--- src/rtl/issue_scheduler.sv ---
// Dual-issue in-order scheduler: a two-slot buffer between fetch and decode,
// issuing up to two instructions per cycle against a shifting scoreboard of recent destinations.
module issue_scheduler #(
  parameter int DEPTH = 3,
  parameter int IW    = 16
) (
  input  logic          clk,
  input  logic          rst_n,
  input  logic          fetch_valid,
  input  logic [IW-1:0] fetch_instr1,
  input  logic [IW-1:0] fetch_instr2,
  output logic          fetch_ready,
  input  logic          flush,
  output logic [IW-1:0] issue_instr1,
  output logic [IW-1:0] issue_instr2,
  output logic          issue_valid1,
  output logic          issue_valid2,
  output logic          single_o,
  output logic          stall_o,
  output logic [15:0]   stall_cnt
);

  typedef enum logic [1:0] {S_EMPTY, S_SINGLE, S_PAIR} state_t;

  state_t        state_q, state_d;
  logic [IW-1:0] slot_a_q, slot_a_d;
  logic [IW-1:0] slot_b_q, slot_b_d;

  logic          sb_v_q [2*DEPTH];
  logic          sb_v_d [2*DEPTH];
  logic [2:0]    sb_d_q [2*DEPTH];
  logic [2:0]    sb_d_d [2*DEPTH];

  logic [IW-1:0] issue_instr1_q, issue_instr1_d;
  logic [IW-1:0] issue_instr2_q, issue_instr2_d;
  logic          issue_valid1_q, issue_valid1_d;
  logic          issue_valid2_q, issue_valid2_d;
  logic          single_q, single_d;
  logic          stall_q, stall_d;
  logic [15:0]   stall_cnt_q, stall_cnt_d;

  logic raw_a, raw_b, intra, iss_a, iss_b, will_empty, accept;

  function automatic logic reads(input logic [IW-1:0] ins, input logic [2:0] r);
    return (ins[7:5] == r) || (!ins[11] && (ins[4:2] == r));
  endfunction

  function automatic logic is_nop(input logic [IW-1:0] ins);
    return ins[15:12] == 4'd0;
  endfunction

  function automatic logic [15:0] sat_inc(input logic [15:0] c);
    return (c == 16'hFFFF) ? c : c + 16'd1;
  endfunction

  // Hazard evaluation and issue decision from the registered buffer.
  always_comb begin
    raw_a = 1'b0;
    raw_b = 1'b0;
    for (int i = 0; i < 2*DEPTH; i++) begin
      if (sb_v_q[i]) begin
        if (reads(slot_a_q, sb_d_q[i])) raw_a = 1'b1;
        if (reads(slot_b_q, sb_d_q[i])) raw_b = 1'b1;
      end
    end
    intra = reads(slot_b_q, slot_a_q[10:8]) ||
            (slot_b_q[10:8] == slot_a_q[10:8]) ||
            reads(slot_a_q, slot_b_q[10:8]);
    iss_a = (state_q != S_EMPTY) && !raw_a;
    iss_b = iss_a && (state_q == S_PAIR) && !raw_b && !intra;
    will_empty = (state_q == S_EMPTY) ||
                 ((state_q == S_SINGLE) && iss_a) ||
                 ((state_q == S_PAIR) && iss_b);
    fetch_ready = will_empty && !flush;
    accept = fetch_valid && fetch_ready;
  end

  always_ff @(posedge clk or negedge rst_n) begin
    if (!rst_n) state_q <= S_EMPTY;
    else        state_q <= state_d;
  end

  // Buffer slots hold data only; state_q qualifies them.
  always_ff @(posedge clk) begin
    slot_a_q <= slot_a_d;
    slot_b_q <= slot_b_d;
  end

  // Next-state: retire issued slots, then refill from fetch when the buffer drains.
  always_comb begin
    state_d  = state_q;
    slot_a_d = slot_a_q;
    slot_b_d = slot_b_q;
    if (flush) begin
      state_d = S_EMPTY;
    end else begin
      case (state_q)
        S_PAIR: begin
          if (iss_b) begin
            state_d = S_EMPTY;
          end else if (iss_a) begin
            slot_a_d = slot_b_q;
            state_d  = S_SINGLE;
          end
        end
        S_SINGLE: if (iss_a) state_d = S_EMPTY;
        default:  state_d = S_EMPTY;
      endcase
      if (accept) begin
        if (!is_nop(fetch_instr1) && !is_nop(fetch_instr2)) begin
          slot_a_d = fetch_instr1;
          slot_b_d = fetch_instr2;
          state_d  = S_PAIR;
        end else if (!is_nop(fetch_instr1)) begin
          slot_a_d = fetch_instr1;
          state_d  = S_SINGLE;
        end else if (!is_nop(fetch_instr2)) begin
          slot_a_d = fetch_instr2;
          state_d  = S_SINGLE;
        end
      end
    end
  end

  // Outputs: issue lanes, status flags and the scoreboard shift.
  always_comb begin
    issue_valid1_d = !flush && iss_a;
    issue_valid2_d = !flush && iss_b;
    issue_instr1_d = issue_valid1_d ? slot_a_q : '0;
    issue_instr2_d = issue_valid2_d ? slot_b_q : '0;
    single_d       = !flush && (state_q == S_PAIR) && iss_a && !iss_b;
    stall_d        = !flush && (state_q != S_EMPTY) && !iss_a;
    stall_cnt_d    = stall_d ? sat_inc(stall_cnt_q) : stall_cnt_q;
    sb_v_d[0] = issue_valid1_d;
    sb_d_d[0] = slot_a_q[10:8];
    sb_v_d[1] = issue_valid2_d;
    sb_d_d[1] = slot_b_q[10:8];
    for (int i = 2; i < 2*DEPTH; i++) begin
      sb_v_d[i] = sb_v_q[i-2];
      sb_d_d[i] = sb_d_q[i-2];
    end
  end

  always_ff @(posedge clk or negedge rst_n) begin
    if (!rst_n) begin
      issue_instr1_q <= '0;
      issue_instr2_q <= '0;
      issue_valid1_q <= 1'b0;
      issue_valid2_q <= 1'b0;
      single_q       <= 1'b0;
      stall_q        <= 1'b0;
      stall_cnt_q    <= 16'd0;
      for (int i = 0; i < 2*DEPTH; i++) sb_v_q[i] <= 1'b0;
    end else begin
      issue_instr1_q <= issue_instr1_d;
      issue_instr2_q <= issue_instr2_d;
      issue_valid1_q <= issue_valid1_d;
      issue_valid2_q <= issue_valid2_d;
      single_q       <= single_d;
      stall_q        <= stall_d;
      stall_cnt_q    <= stall_cnt_d;
      for (int i = 0; i < 2*DEPTH; i++) sb_v_q[i] <= sb_v_d[i];
    end
  end

  always_ff @(posedge clk) begin
    for (int i = 0; i < 2*DEPTH; i++) sb_d_q[i] <= sb_d_d[i];
  end

  assign issue_instr1 = issue_instr1_q;
  assign issue_instr2 = issue_instr2_q;
  assign issue_valid1 = issue_valid1_q;
  assign issue_valid2 = issue_valid2_q;
  assign single_o     = single_q;
  assign stall_o      = stall_q;
  assign stall_cnt    = stall_cnt_q;

endmodule

--- config.mk ---
export PLATFORM = asap7
export DESIGN_NAME = issue_scheduler
export DESIGN_NICKNAME = d
export VERILOG_FILES = /design/src/rtl/issue_scheduler.sv
export SDC_FILE = /design/constraint.sdc
export NUM_CORES = 1
export LEC_CHECK = 0
export ABC_CLOCK_PERIOD_IN_PS = 599
export BUFFER_PORTS_ARGS = -buffer_cell BUFx4_ASAP7_75t_R
export CAP_MARGIN = 20
export CORE_MARGIN = 1
export CORE_UTILIZATION = 50
export CORNER = TC
export CTS_CLUSTER_SIZE = 24
export DETAILED_ROUTE_END_ITERATION = 7
export PLACE_DENSITY = 0.73
export SLEW_MARGIN = 20
export SYNTH_ARGS = -nofsm -noshare
export SYNTH_HDL_FRONTEND = slang
export SYNTH_SLANG_ARGS = --single-unit
--- constraint.sdc ---
# times in ps, capacitances in fF
create_clock -name clk -period 599 [get_ports clk]
set_input_delay 59.9 -clock clk [delete_from_list [all_inputs] [get_ports clk]]
set_output_delay 59.9 -clock clk [all_outputs]
set_load 5 [all_outputs]
==> results of run 1 <==
-- layout by cell type (no fill, tap or decap), types with 7 or more instances in the layout --
cell and instances:
AO22x2 10, BUFx4 97, AO22x1 14, INVx1 102
DFFHQNx1 50, NOR2x1 34, OR3x1 18, AO32x1 16
AND4x1 7, AND3x1 17, AND2x2 20, XNOR2x2 18
XOR2x2 78, DFFASRHQNx1 58, TIEHIx1 58, OR4x1 19
AO21x1 37
-- layout make-up --
type,count,share of cell area [%]
clock buffers,13,1.63
flip-flops and latches,108,37.8
repair buffers,89,9.39
inverters,102,4.62
clock inverters,3,0.528
tie cells,58,2.63
multi-input cells,328,40.5
well taps,94,2.84
-- metrics by stage --
stage	std cells	total power, W	hold slack, ps	area [sq um]
finish	795	0.000940	8.94	96.6
detailed placement	779	0.000822	58.2	94.5
floorplan	627	0.000771	38.7	85.8
CTS	795	0.000938	10.3	96.6
global route	795	0.000969	2.91	96.6
global placement	779	0.000812	58.3	94.5
-- logic make-up (layout without fill, tap and decap cells) --
kind of cell / count (synthesis) / in the layout / synth area share [%]
and+or+nand+nor: 137 / 137 / 15.6
buffers and inverters: 133 / 207 / 9.05
DFF: 108 / 108 / 43.9
xor gates and xnor gates: 99 / 99 / 19.1
AOI/OAI and AO/OA: 92 / 92 / 12.3
other: 1 / 58 / 0.0525
-- layer usage --
metal  GRT usage [%]  up-vias
M7                 0        -
M6                 0        0
M5              2.89        4
M4              2.25       51
M3              17.0      366
M2              21.4     2860
M1                 -     2034
-- power by group through the flow --
stage	Sequential [W]	Combinational, W	Clock, W
2_1_floorplan	0.000329	0.000442	0
3_3_place_gp	0.000370	0.000442	0
3_5_place_dp	0.000373	0.000448	0
4_1_cts	0.000365	0.000450	0.000123
5_1_grt	0.000371	0.000469	0.000129
6_report	0.000366	0.000453	0.000121
-- state kept, by name (all words and copies together) (netlist names), 2 cells and up --
signal	flops
state_q	2
stall_cnt	16
issue_instr1	16
slot_b_q	16
sb_d_q	18
sb_v_d	2
sb_v_q	2
slot_a_q	16
issue_instr2	16
-- final timing paths --
path	start	end	slack, ps	cells after the start
setup / recovery	slot_a_q[5]	fetch_ready	100	8
max in group asynchronous	rst_n	sb_v_d[1]	544	1
hold reg to reg	slot_b_q[1]	issue_instr2[1]	54	1
hold / removal	rst_n	stall_cnt[7]	9	1
setup reg to reg	slot_a_q[5]	state_q[0]	142	8
min in group clk	flush	state_q[1]	14	2
-- worst max-delay path, delay by kind of cell (launching register included) --
family / cells / cell delay [ps]
flip-flops: 1 / 92
buffers and inverters: 2 / 44
AO/OA/AOI/OAI: 2 / 55
XOR/XNOR: 1 / 50
AND/OR/NAND/NOR: 3 / 126
==> impl_results.md, run 1 <==
* Drt wl/cell at 2.00 um
* CP max FO at 23
* Largest area contributor in the netlist: DFFASRHQNx1
* Largest net degree at the start of global routing at 59
* DIE HEIGHT at 14.9 um
* Die width at 14.9 um
* Share of the synthesized area in the top cell type at 26.4%
* Post-route setup slack at 100 ps
* Row cnt at 47
* Crit path launch type: register
* Total GRT Usage at 8.88%
* Type of the worst min-delay path: in2async
* Post-CTS resize count at 0
* Clock Latency Late Sink at 68 ps
* Sw Ratio at 36.1%
* Main synth FF type: DFFASRHQNx1
* GPL Wtd Cong at 0.580
* Share of power burned in registers at 38.9%
* Number of diodes at 0
* Tmin final at 499 ps
* Slew @ Worst Pin at 148 ps
* Synth cell count leaders: 102 x INVx1, 78 x XOR2x2, 58 x DFFASRHQNx1
* Max-Cap Viols at 0
* Clk slew on worst S/H paths at 31 ps
* Vias at 5315
* Clock Power Share at 12.9%
* HPWL after DPL at 1230 um
* CTS hold repair buffers at 0
* Post-synthesis cell count at 570
* # fillers at 860
* Critical path's slowest cell: DFFHQNx1
* WL M4 at 163 um
* Leakage at 71.4 nW
* First-pass GRT wire length at 2540 um
* Share of cells above drive strength 1 at 35.0%
* Vias per inst at 6.69
* Fin crit share at 83.3%
* Required @ worst endpoint at 539 ps
* Peak Freq at 2.00 GHz
* Switch Pwr at 0.000340 W
* Part of the Yosys area used for sequential elements at 43.9%
* Post-CTS setup buffers at 0
* H-tree levels at 3
* Initial DRC Count at 130
* Grt total ovfl at 0
* Synth Cell Area at 83.3 sq um
* Clk_skew at 5.79 ps
* Area of the multi-input gates at 39.2 sq um
* Pwr per Cell Area at 9730 nW/um^2
* Worst EP arrival at 439 ps
* Yosys cell types at 35
* Area of the die at 222 sq um
* Critical Path Max Stage Delay at 92 ps
* Reg area at 36.6 sq um
* 1st-pass router iterations at 6
* Layout Area Growth over Synthesis at 16.0%
* CTS Buf Count at 9
* Synth warn at 1
* # clock sinks at 108
* CP Class: reg2out
* Final-report max-slew violation count at 0
* Yosys reg bits at 108
* Syn avg cell area at 0.146 sq um
* Final setup fails at 0
* Asr flop ratio synth at 53.7%
* Final hold vios at 0
* Setup_tns at 0 ps
* Routed Antenna Nets at 0
* Port bufs at 88
* CP Capture Type: output pin
* Status: finished, final reports clean
* Peak VDD IR at 2.76 mV
* Pre-CTS setup slack at 157 ps
* Root buffer cell: BUFx4
* Main area contributors after synthesis: DFFASRHQNx1 26%, DFFHQNx1 18%, XOR2x2 15%
* Max Used Layer: M6
* Starting Density at 51.1%
* Relative slew slack at 53.9%
* RSZ-0062 raised after global routing: false
* Comb pwr share at 48.2%
* Routed WL at 1590 um
* Top-count cell post-synth: INVx1
* TritonCTS clock tree: done
* Pint at 0.000600 W
* Cells along the critical path: XOR2x2 -> OR4x1 -> AND4x1 -> AND4x2 -> OA21x2 -> INVx1 -> OAI21x1 -> BUFx4
* Core ar. at 163 sq um
* Vias in the first global route at 4925
* M2 Routed Length at 615 um
* I/O Pins at 89
* Net count, final at 732
* Remaining DRCs at 0
* M3 wire len at 763 um
* Final Core Density at 59.2%
* CTS max path bufs at 2
Note: power is estimated with default switching activity, not from simulation.
==> run 2, diff against run 1 <==
--- a/config.mk
+++ b/config.mk
@@ -5,7 +5,7 @@
 export SDC_FILE = /design/constraint.sdc
 export NUM_CORES = 1
 export LEC_CHECK = 0
-export ABC_CLOCK_PERIOD_IN_PS = 599
+export ABC_CLOCK_PERIOD_IN_PS = 450
 export BUFFER_PORTS_ARGS = -buffer_cell BUFx4_ASAP7_75t_R
 export CAP_MARGIN = 20
 export CORE_MARGIN = 1
@@ -13,7 +13,7 @@
 export CORNER = TC
 export CTS_CLUSTER_SIZE = 24
 export DETAILED_ROUTE_END_ITERATION = 7
-export PLACE_DENSITY = 0.73
+export PLACE_DENSITY = 0.76
 export SLEW_MARGIN = 20
 export SYNTH_ARGS = -nofsm -noshare
 export SYNTH_HDL_FRONTEND = slang
==> constraint.sdc (replaced) <==
# times in ps, capacitances in fF
create_clock -name clk -period 450 [get_ports clk]
set_input_delay 45 -clock clk [delete_from_list [all_inputs] [get_ports clk]]
set_output_delay 45 -clock clk [all_outputs]
set_load 5 [all_outputs]
==> impl_results.md, run 2 (synthesized netlist as in run 1, its figures left out) <==
* Status: finished, final reports clean
* CTS Buf Count at 9 (unchanged)
* Clk slew on worst S/H paths at 35 ps (+4 ps)
* # clock sinks at 108 (unchanged)
* Routed WL at 1620 um (+1.9%)
* Final-report max-slew violation count at 0 (unchanged)
* Vias at 5502 (+3.5%)
* Final hold vios at 0 (unchanged)
* Initial DRC Count at 175 (+35%)
* Routed Antenna Nets at 0 (unchanged)
* Pwr per Cell Area at 12800 nW/um^2 (+32%)
* H-tree levels at 3 (unchanged)
* Vias in the first global route at 5167 (+4.9%)
* 1st-pass router iterations at 6 (unchanged)
* Share of cells above drive strength 1 at 37.4% (+2.5 points)
* Vias per inst at 6.82 (+2.0%)
* DIE HEIGHT at 14.9 um (unchanged)
* Type of the worst min-delay path: in2async
* Commonest non-fill, non-tap cell in the layout: INVx1
* Non-filler cells, final at 807 (+1.5%)
* Layout Area Growth over Synthesis at 17.7%
* RSZ-0062 raised after global routing: false
* Final setup fails at 0 (unchanged)
* Required @ worst endpoint at 405 ps (-134 ps)
* Root buffer cell: BUFx4
* Critical path's slowest cell: DFFHQNx2
* Core ar. at 163 sq um (unchanged)
* GPL Wtd Cong at 0.603 (+4.0%)
* CP startpoint: slot_a_q[4]
* Fin crit share at 96.9%
* Remaining DRCs at 0 (unchanged)
* Most flops, register: sb_d_q
* R2r worst-path depth at 8 (unchanged)
* Placed cells at 784 (+0.64%)
* Die width at 14.9 um (unchanged)
* CP Capture Type: output pin
* Peak Freq at 2.29 GHz
* Total GRT Usage at 9.08% (+0.21 points)
* Port bufs at 88 (unchanged)
* Max-Cap Viols at 0 (unchanged)
* Crit path launch type: register
* CP Buf/Inv Count at 2 (unchanged)
* Area of the die at 222 sq um (unchanged)
* Leading cell types in the layout, fill and taps excluded: 102 x INVx1, 97 x BUFx4, 78 x XOR2x2
* Crit-path leading delay family: simple AND/OR/NAND/NOR gates
* CP max FO at 8 (-65%)
* Post-CTS setup buffers at 0 (unchanged)
* Worst EP arrival at 391 ps (-48 ps)
* Leakage at 73.0 nW (+2.2%)
* Row cnt at 47 (unchanged)
* HPWL after DPL at 1290 um (+5.1%)
* Setup_tns at 0 ps (unchanged)
* # fillers at 811 (-5.7%)
* Starting Density at 51.1% (unchanged)
* Grt total ovfl at 0 (unchanged)
* CTS max path bufs at 2 (unchanged)
* Critical Path Max Stage Delay at 87 ps (-4 ps)
* Peak VDD IR at 3.70 mV (+34%)
* Relative slew slack at 56.6% (+2.8 points)
* First-pass GRT wire length at 2610 um (+2.8%)
* I/O Pins at 89 (unchanged)
* RR Startpoint: slot_a_q[4]
* Reg area at 36.7 sq um (+0.40%)
* Tmin final at 436 ps
* Crit path depth at 8 (unchanged)
* Clk_skew at 6.10 ps (+0.312 ps)
* Area of the multi-input gates at 39.2 sq um (unchanged)
* Drt wl/cell at 2.01 um (+0.43%)
* Max FFs per register at 18 (unchanged)
* Net count, final at 744 (+1.6%)
* Cells along the critical path: XOR2x2 -> OR5x1 -> AND4x1 -> AND4x2 -> OA21x2 -> INVx1 -> OAI21x1 -> BUFx4
* Slew @ Worst Pin at 139 ps (-8.95 ps)
* TritonCTS clock tree: done
* Number of diodes at 0 (unchanged)
* CP Class: reg2out
* Clock Latency Late Sink at 70 ps (+2 ps)
* Largest net degree at the start of global routing at 59 (unchanged)
==> run 2: cell types whose count changed in the layout (fill, tap and decap cells not counted), moves of 2 or more <==
cell / delta
BUFx3: +5
DFFHQNx2: +10
DFFHQNx1: -10
BUFx2: +6
CKINVDCx6p67: +2
INVx3: +2
==> run 2: through the flow <==
step / setup WS (ps) / utilization, % / hold slack [ps] / instance area [sq um] / total power [W]
after CTS: 6.70 / 60.0 / 1.81 / 97.8 / 0.00125
after floorplan: 67.4 / - / 23.8 / 85.8 / 0.00103
after detailed placement: 44.1 / 58.2 / 55.0 / 95.0 / 0.00110
final: 13.7 / 60.1 / 9.47 / 98.0 / 0.00126
after global routing: 2.67 / 60.1 / 9.83 / 98.0 / 0.00130
after global placement: 48.5 / 58.2 / 55.6 / 95.0 / 0.00109
==> run 2: final timing paths <==
kind | endpoint | slack (ps)
worst max-delay path | fetch_ready | 14
worst min-delay path | stall_cnt[12] | 9
min in group clk | state_q[1] | 14
worst min register to register | issue_instr2[1] | 50
worst max register to register | state_q[0] | 42
max in group asynchronous | issue_instr2[11] | 398
==> run 2: repair_timing <==
action | CTS | global route
resized for setup | 0 | 10
endpoints found under the setup margin | 0 | 1
hold endpoints to repair | 27 | 1
hold buffers | 6 | 1
==> run 2: per-layer routing <==
layer / vias to the layer above / share of wire [%] / wire length (um) / GRT usage [%]
M1: 2057 / - / - / -
M2: 3016 / 37 / 601 / 21.5
M3: 379 / 49 / 799 / 17.8
M4: 50 / 11 / 174 / 2.21
M5: 0 / 2.9 / 47 / 2.99
M6: 0 / 0 / 0 / 0
M7: - / 0 / 0 / 0
==> run 2: area by class of cell <==
| cell class | count | share of cell area, % |
|---|---|---|
| tie cells | 58 | 2.59 |
| inverters | 102 | 4.55 |
| clock buffers | 10 | 1.15 |
| multi-input cells | 328 | 39.9 |
| well taps | 94 | 2.80 |
| clock inverters | 6 | 1.31 |
| repair buffers | 101 | 10.2 |
| flip-flops and latches | 108 | 37.4 |
==> run 2: where the power goes <==
part           switching [W]  leakage (nW)  internal, W
logic               0.000233          49.9     0.000376
registers           0.000129          20.9     0.000361
clock network       0.000101          2.18    0.0000550
==> run 3, diff against run 2 <==
--- a/config.mk
+++ b/config.mk
@@ -13,7 +13,7 @@
 export CORNER = TC
 export CTS_CLUSTER_SIZE = 24
 export DETAILED_ROUTE_END_ITERATION = 7
-export PLACE_DENSITY = 0.76
+export PLACE_DENSITY = 0.82
 export SLEW_MARGIN = 20
 export SYNTH_ARGS = -nofsm -noshare
 export SYNTH_HDL_FRONTEND = slang
==> impl_results.md, run 3 (synthesized netlist as in run 1, its figures left out) <==
* 1st-pass router iterations at 4 (-2)
* DIE HEIGHT at 14.9 um (unchanged)
* Sw Ratio at 36.2% (-0.68 points)
* Pwr per Cell Area at 12900 nW/um^2 (+0.63%)
* Row cnt at 47 (unchanged)
* CP Buf/Inv Count at 1 (-1)
* Routed WL at 1630 um (+0.68%)
* Share of cells above drive strength 1 at 37.9% (+0.45 points)
* Max FFs per register at 18 (unchanged)
* Vias per inst at 6.69 (-1.9%)
* Placed Area at 94.8 sq um (-0.18%)
* Switch Pwr at 0.000457 W (-1.5%)
* Die width at 14.9 um (unchanged)
* Slew @ Worst Pin at 141 ps (+1.85 ps)
* Critical path's slowest cell: DFFHQNx2
* Crit path depth at 8 (unchanged)
* Final hold vios at 0 (unchanged)
* HPWL after DPL at 1250 um (-2.9%)
* Vias at 5409 (-1.7%)
* Hold path start: fetch_instr2[15]
* GPL Wtd Cong at 0.606 (+0.46%)
* Clock Latency Late Sink at 68 ps (-2 ps)
* Reg-to-Reg End: state_q[0]
* Required @ worst endpoint at 405 ps (about the same)
* Final Core Density at 60.0% (-0.14 points)
* Routed Antenna Nets at 0 (unchanged)
* CTS max path bufs at 2 (unchanged)
* Share of power burned in registers at 38.4% (-0.6 points)
* I/O Pins at 89 (unchanged)
* Peak Freq at 2.29 GHz (-0.17%)
* Placed cells at 782 (-0.26%)
* Cells along the critical path: XOR2x2 -> OR4x1 -> AO21x1 -> AND4x1 -> AND2x2 -> NAND3x1 -> OAI21x1 -> BUFx4
* Relative slew slack at 56.1% (-0.58 points)
* Type of the worst min-delay path: in2reg
* Leakage at 73.4 nW (+0.53%)
* Net count, final at 746 (+0.27%)
* M3 wire len at 783 um (-2.0%)
* Peak VDD IR at 3.76 mV (+1.5%)
* Worst EP arrival at 392 ps (about the same)
* Final instance area at 97.8 sq um (-0.24%)
* Clk_skew at 5.46 ps (-0.648 ps)
* Max-Cap Viols at 0 (unchanged)
* Layout Area Growth over Synthesis at 17.4%
* Starting Density at 51.1% (unchanged)
* WL M4 at 183 um (+5.2%)
* Area of the die at 222 sq um (unchanged)
* # clock sinks at 108 (unchanged)
* TritonCTS clock tree: done
* Crit path launch type: register
* R2r worst-path depth at 9 (+1)
* Clk slew on worst S/H paths at 30 ps (-4 ps)
* Hold Path Sink: slot_b_q[15]
* Port bufs at 88 (unchanged)
* RSZ-0062 raised after global routing: false
* Reg2reg setup slack at 23 ps (-19 ps)
* M2 Routed Length at 620 um (+3.2%)
* Pint at 0.000804 W (+1.5%)
* Non-filler cells, final at 809 (+0.25%)
* Hold_ws at 4.60 ps (-4.87 ps)
* Initial DRC Count at 176 (+0.57%)
* Grt total ovfl at 0 (unchanged)
* Most flops, register: sb_d_q
* Total GRT Usage at 9.07% (-0.014 points)
* Clock Power Share at 11.6% (-0.9 points)
* CP Class: reg2out
* Final-report max-slew violation count at 0 (unchanged)
* Fin crit share at 97.1% (+0.16 points)
* # fillers at 811 (unchanged)
* Root buffer cell: BUFx4
* Commonest non-fill, non-tap cell in the layout: INVx1
* Vias in the first global route at 5044 (-2.4%)
* Final setup fails at 0 (unchanged)
* Status: finished, final reports clean
* Setup_tns at 0 ps (unchanged)
* Largest net degree at the start of global routing at 59 (unchanged)
* Comb pwr share at 50.0% (+1.5 points)
* H-tree levels at 3 (unchanged)
* CTS Buf Count at 9 (unchanged)
* Drt wl/cell at 2.02 um (+0.43%)
* CP Capture Type: output pin
* Hold Crit Depth at 2
* First-pass GRT wire length at 2580 um (-1.2%)
* Number of diodes at 0 (unchanged)
* RR Startpoint: slot_a_q[7]
* Remaining DRCs at 0 (unchanged)
* Core ar. at 163 sq um (unchanged)
* Tmin final at 437 ps (+0.737 ps)
* Crit-path leading delay family: simple AND/OR/NAND/NOR gates
* Critical Path Max Stage Delay at 93 ps (+6 ps)
* CP max FO at 9 (+1)
* Leading cell types in the layout, fill and taps excluded: 102 x INVx1, 97 x BUFx4, 78 x XOR2x2
-- run 3: cell count changes in the layout (fill, tap and decap cells not counted), sizes merged --
cell / before / now
CKINVDC: 3 / 1
BUF: 111 / 117
INV: 105 / 103
-- run 3: power by group through the flow --
stage / combinational [W] / clock (W) / sequential (W)
floorplan: 0.000589 / 0 / 0.000438
finish: 0.000630 / 0.000146 / 0.000484
global route: 0.000651 / 0.000157 / 0.000491
global placement: 0.000594 / 0 / 0.000493
detailed placement: 0.000604 / 0 / 0.000497
CTS: 0.000614 / 0.000147 / 0.000489
-- run 3: worst reg2reg max path: cells and delay by family, from the launching register on --
family / cells / stage delay, ps
AND/OR/NAND/NOR: 6 / 214
flip-flops: 1 / 87
AO/OA/AOI/OAI: 1 / 52
XOR/XNOR: 1 / 46
buffers and inverters: 1 / 26
-- run 3: worst max path at each step --
stage | to | slack [ps] | start
finish | fetch_ready | 13 | slot_b_q[3]
global route | fetch_ready | 0.4 | slot_b_q[3]
floorplan | fetch_ready | 67 | slot_b_q[4]
global placement | state_q[0] | 32 | slot_a_q[4]
CTS | fetch_ready | 0.9 | slot_b_q[3]
detailed placement | state_q[0] | 23 | slot_a_q[7]
-- run 3: metrics by stage --
step | power (W) | worst slack [ps]
4_1_cts | 0.00125 | 0.873
3_3_place_gp | 0.00109 | 31.7
6_report | 0.00126 | 13.0
2_1_floorplan | 0.00103 | 67.4
3_5_place_dp | 0.00110 | 23.4
5_1_grt | 0.00130 | 0.435
-- run 3: per-layer routing --
layer  up-vias  global-route usage (%)  part of all wire [%]
M4          44                    2.39                    11
M6           0                       0                     0
M2        2942                    21.7                    38
M7           -                       0                     0
M1        2061                       -                     -
M5           0                    3.12                   2.8
M3         362                    17.3                    48
-- run 3: timing repair --
| item | CTS | global route |
|---|---|---|
| setup buffers | 3 | 3 |
| hold buffers | 2 | 3 |
| gates resized for setup | 8 | 4 |
| endpoints found under the setup margin | 1 | 1 |
| pin swaps | 1 | 0 |
| hold endpoints to repair | 8 | 3 |
-- run 3: cell type report --
class / instances / area, sq um / area share (%)
repair buffers: 103 / 10.3 / 10.6
multi-input cells: 328 / 39.2 / 40.0
inverters: 102 / 4.46 / 4.56
well taps: 94 / 2.74 / 2.80
clock buffers: 14 / 1.41 / 1.45
clock inverters: 2 / 0.408 / 0.417
flip-flops and latches: 108 / 36.7 / 37.6
tie cells: 58 / 2.54 / 2.59
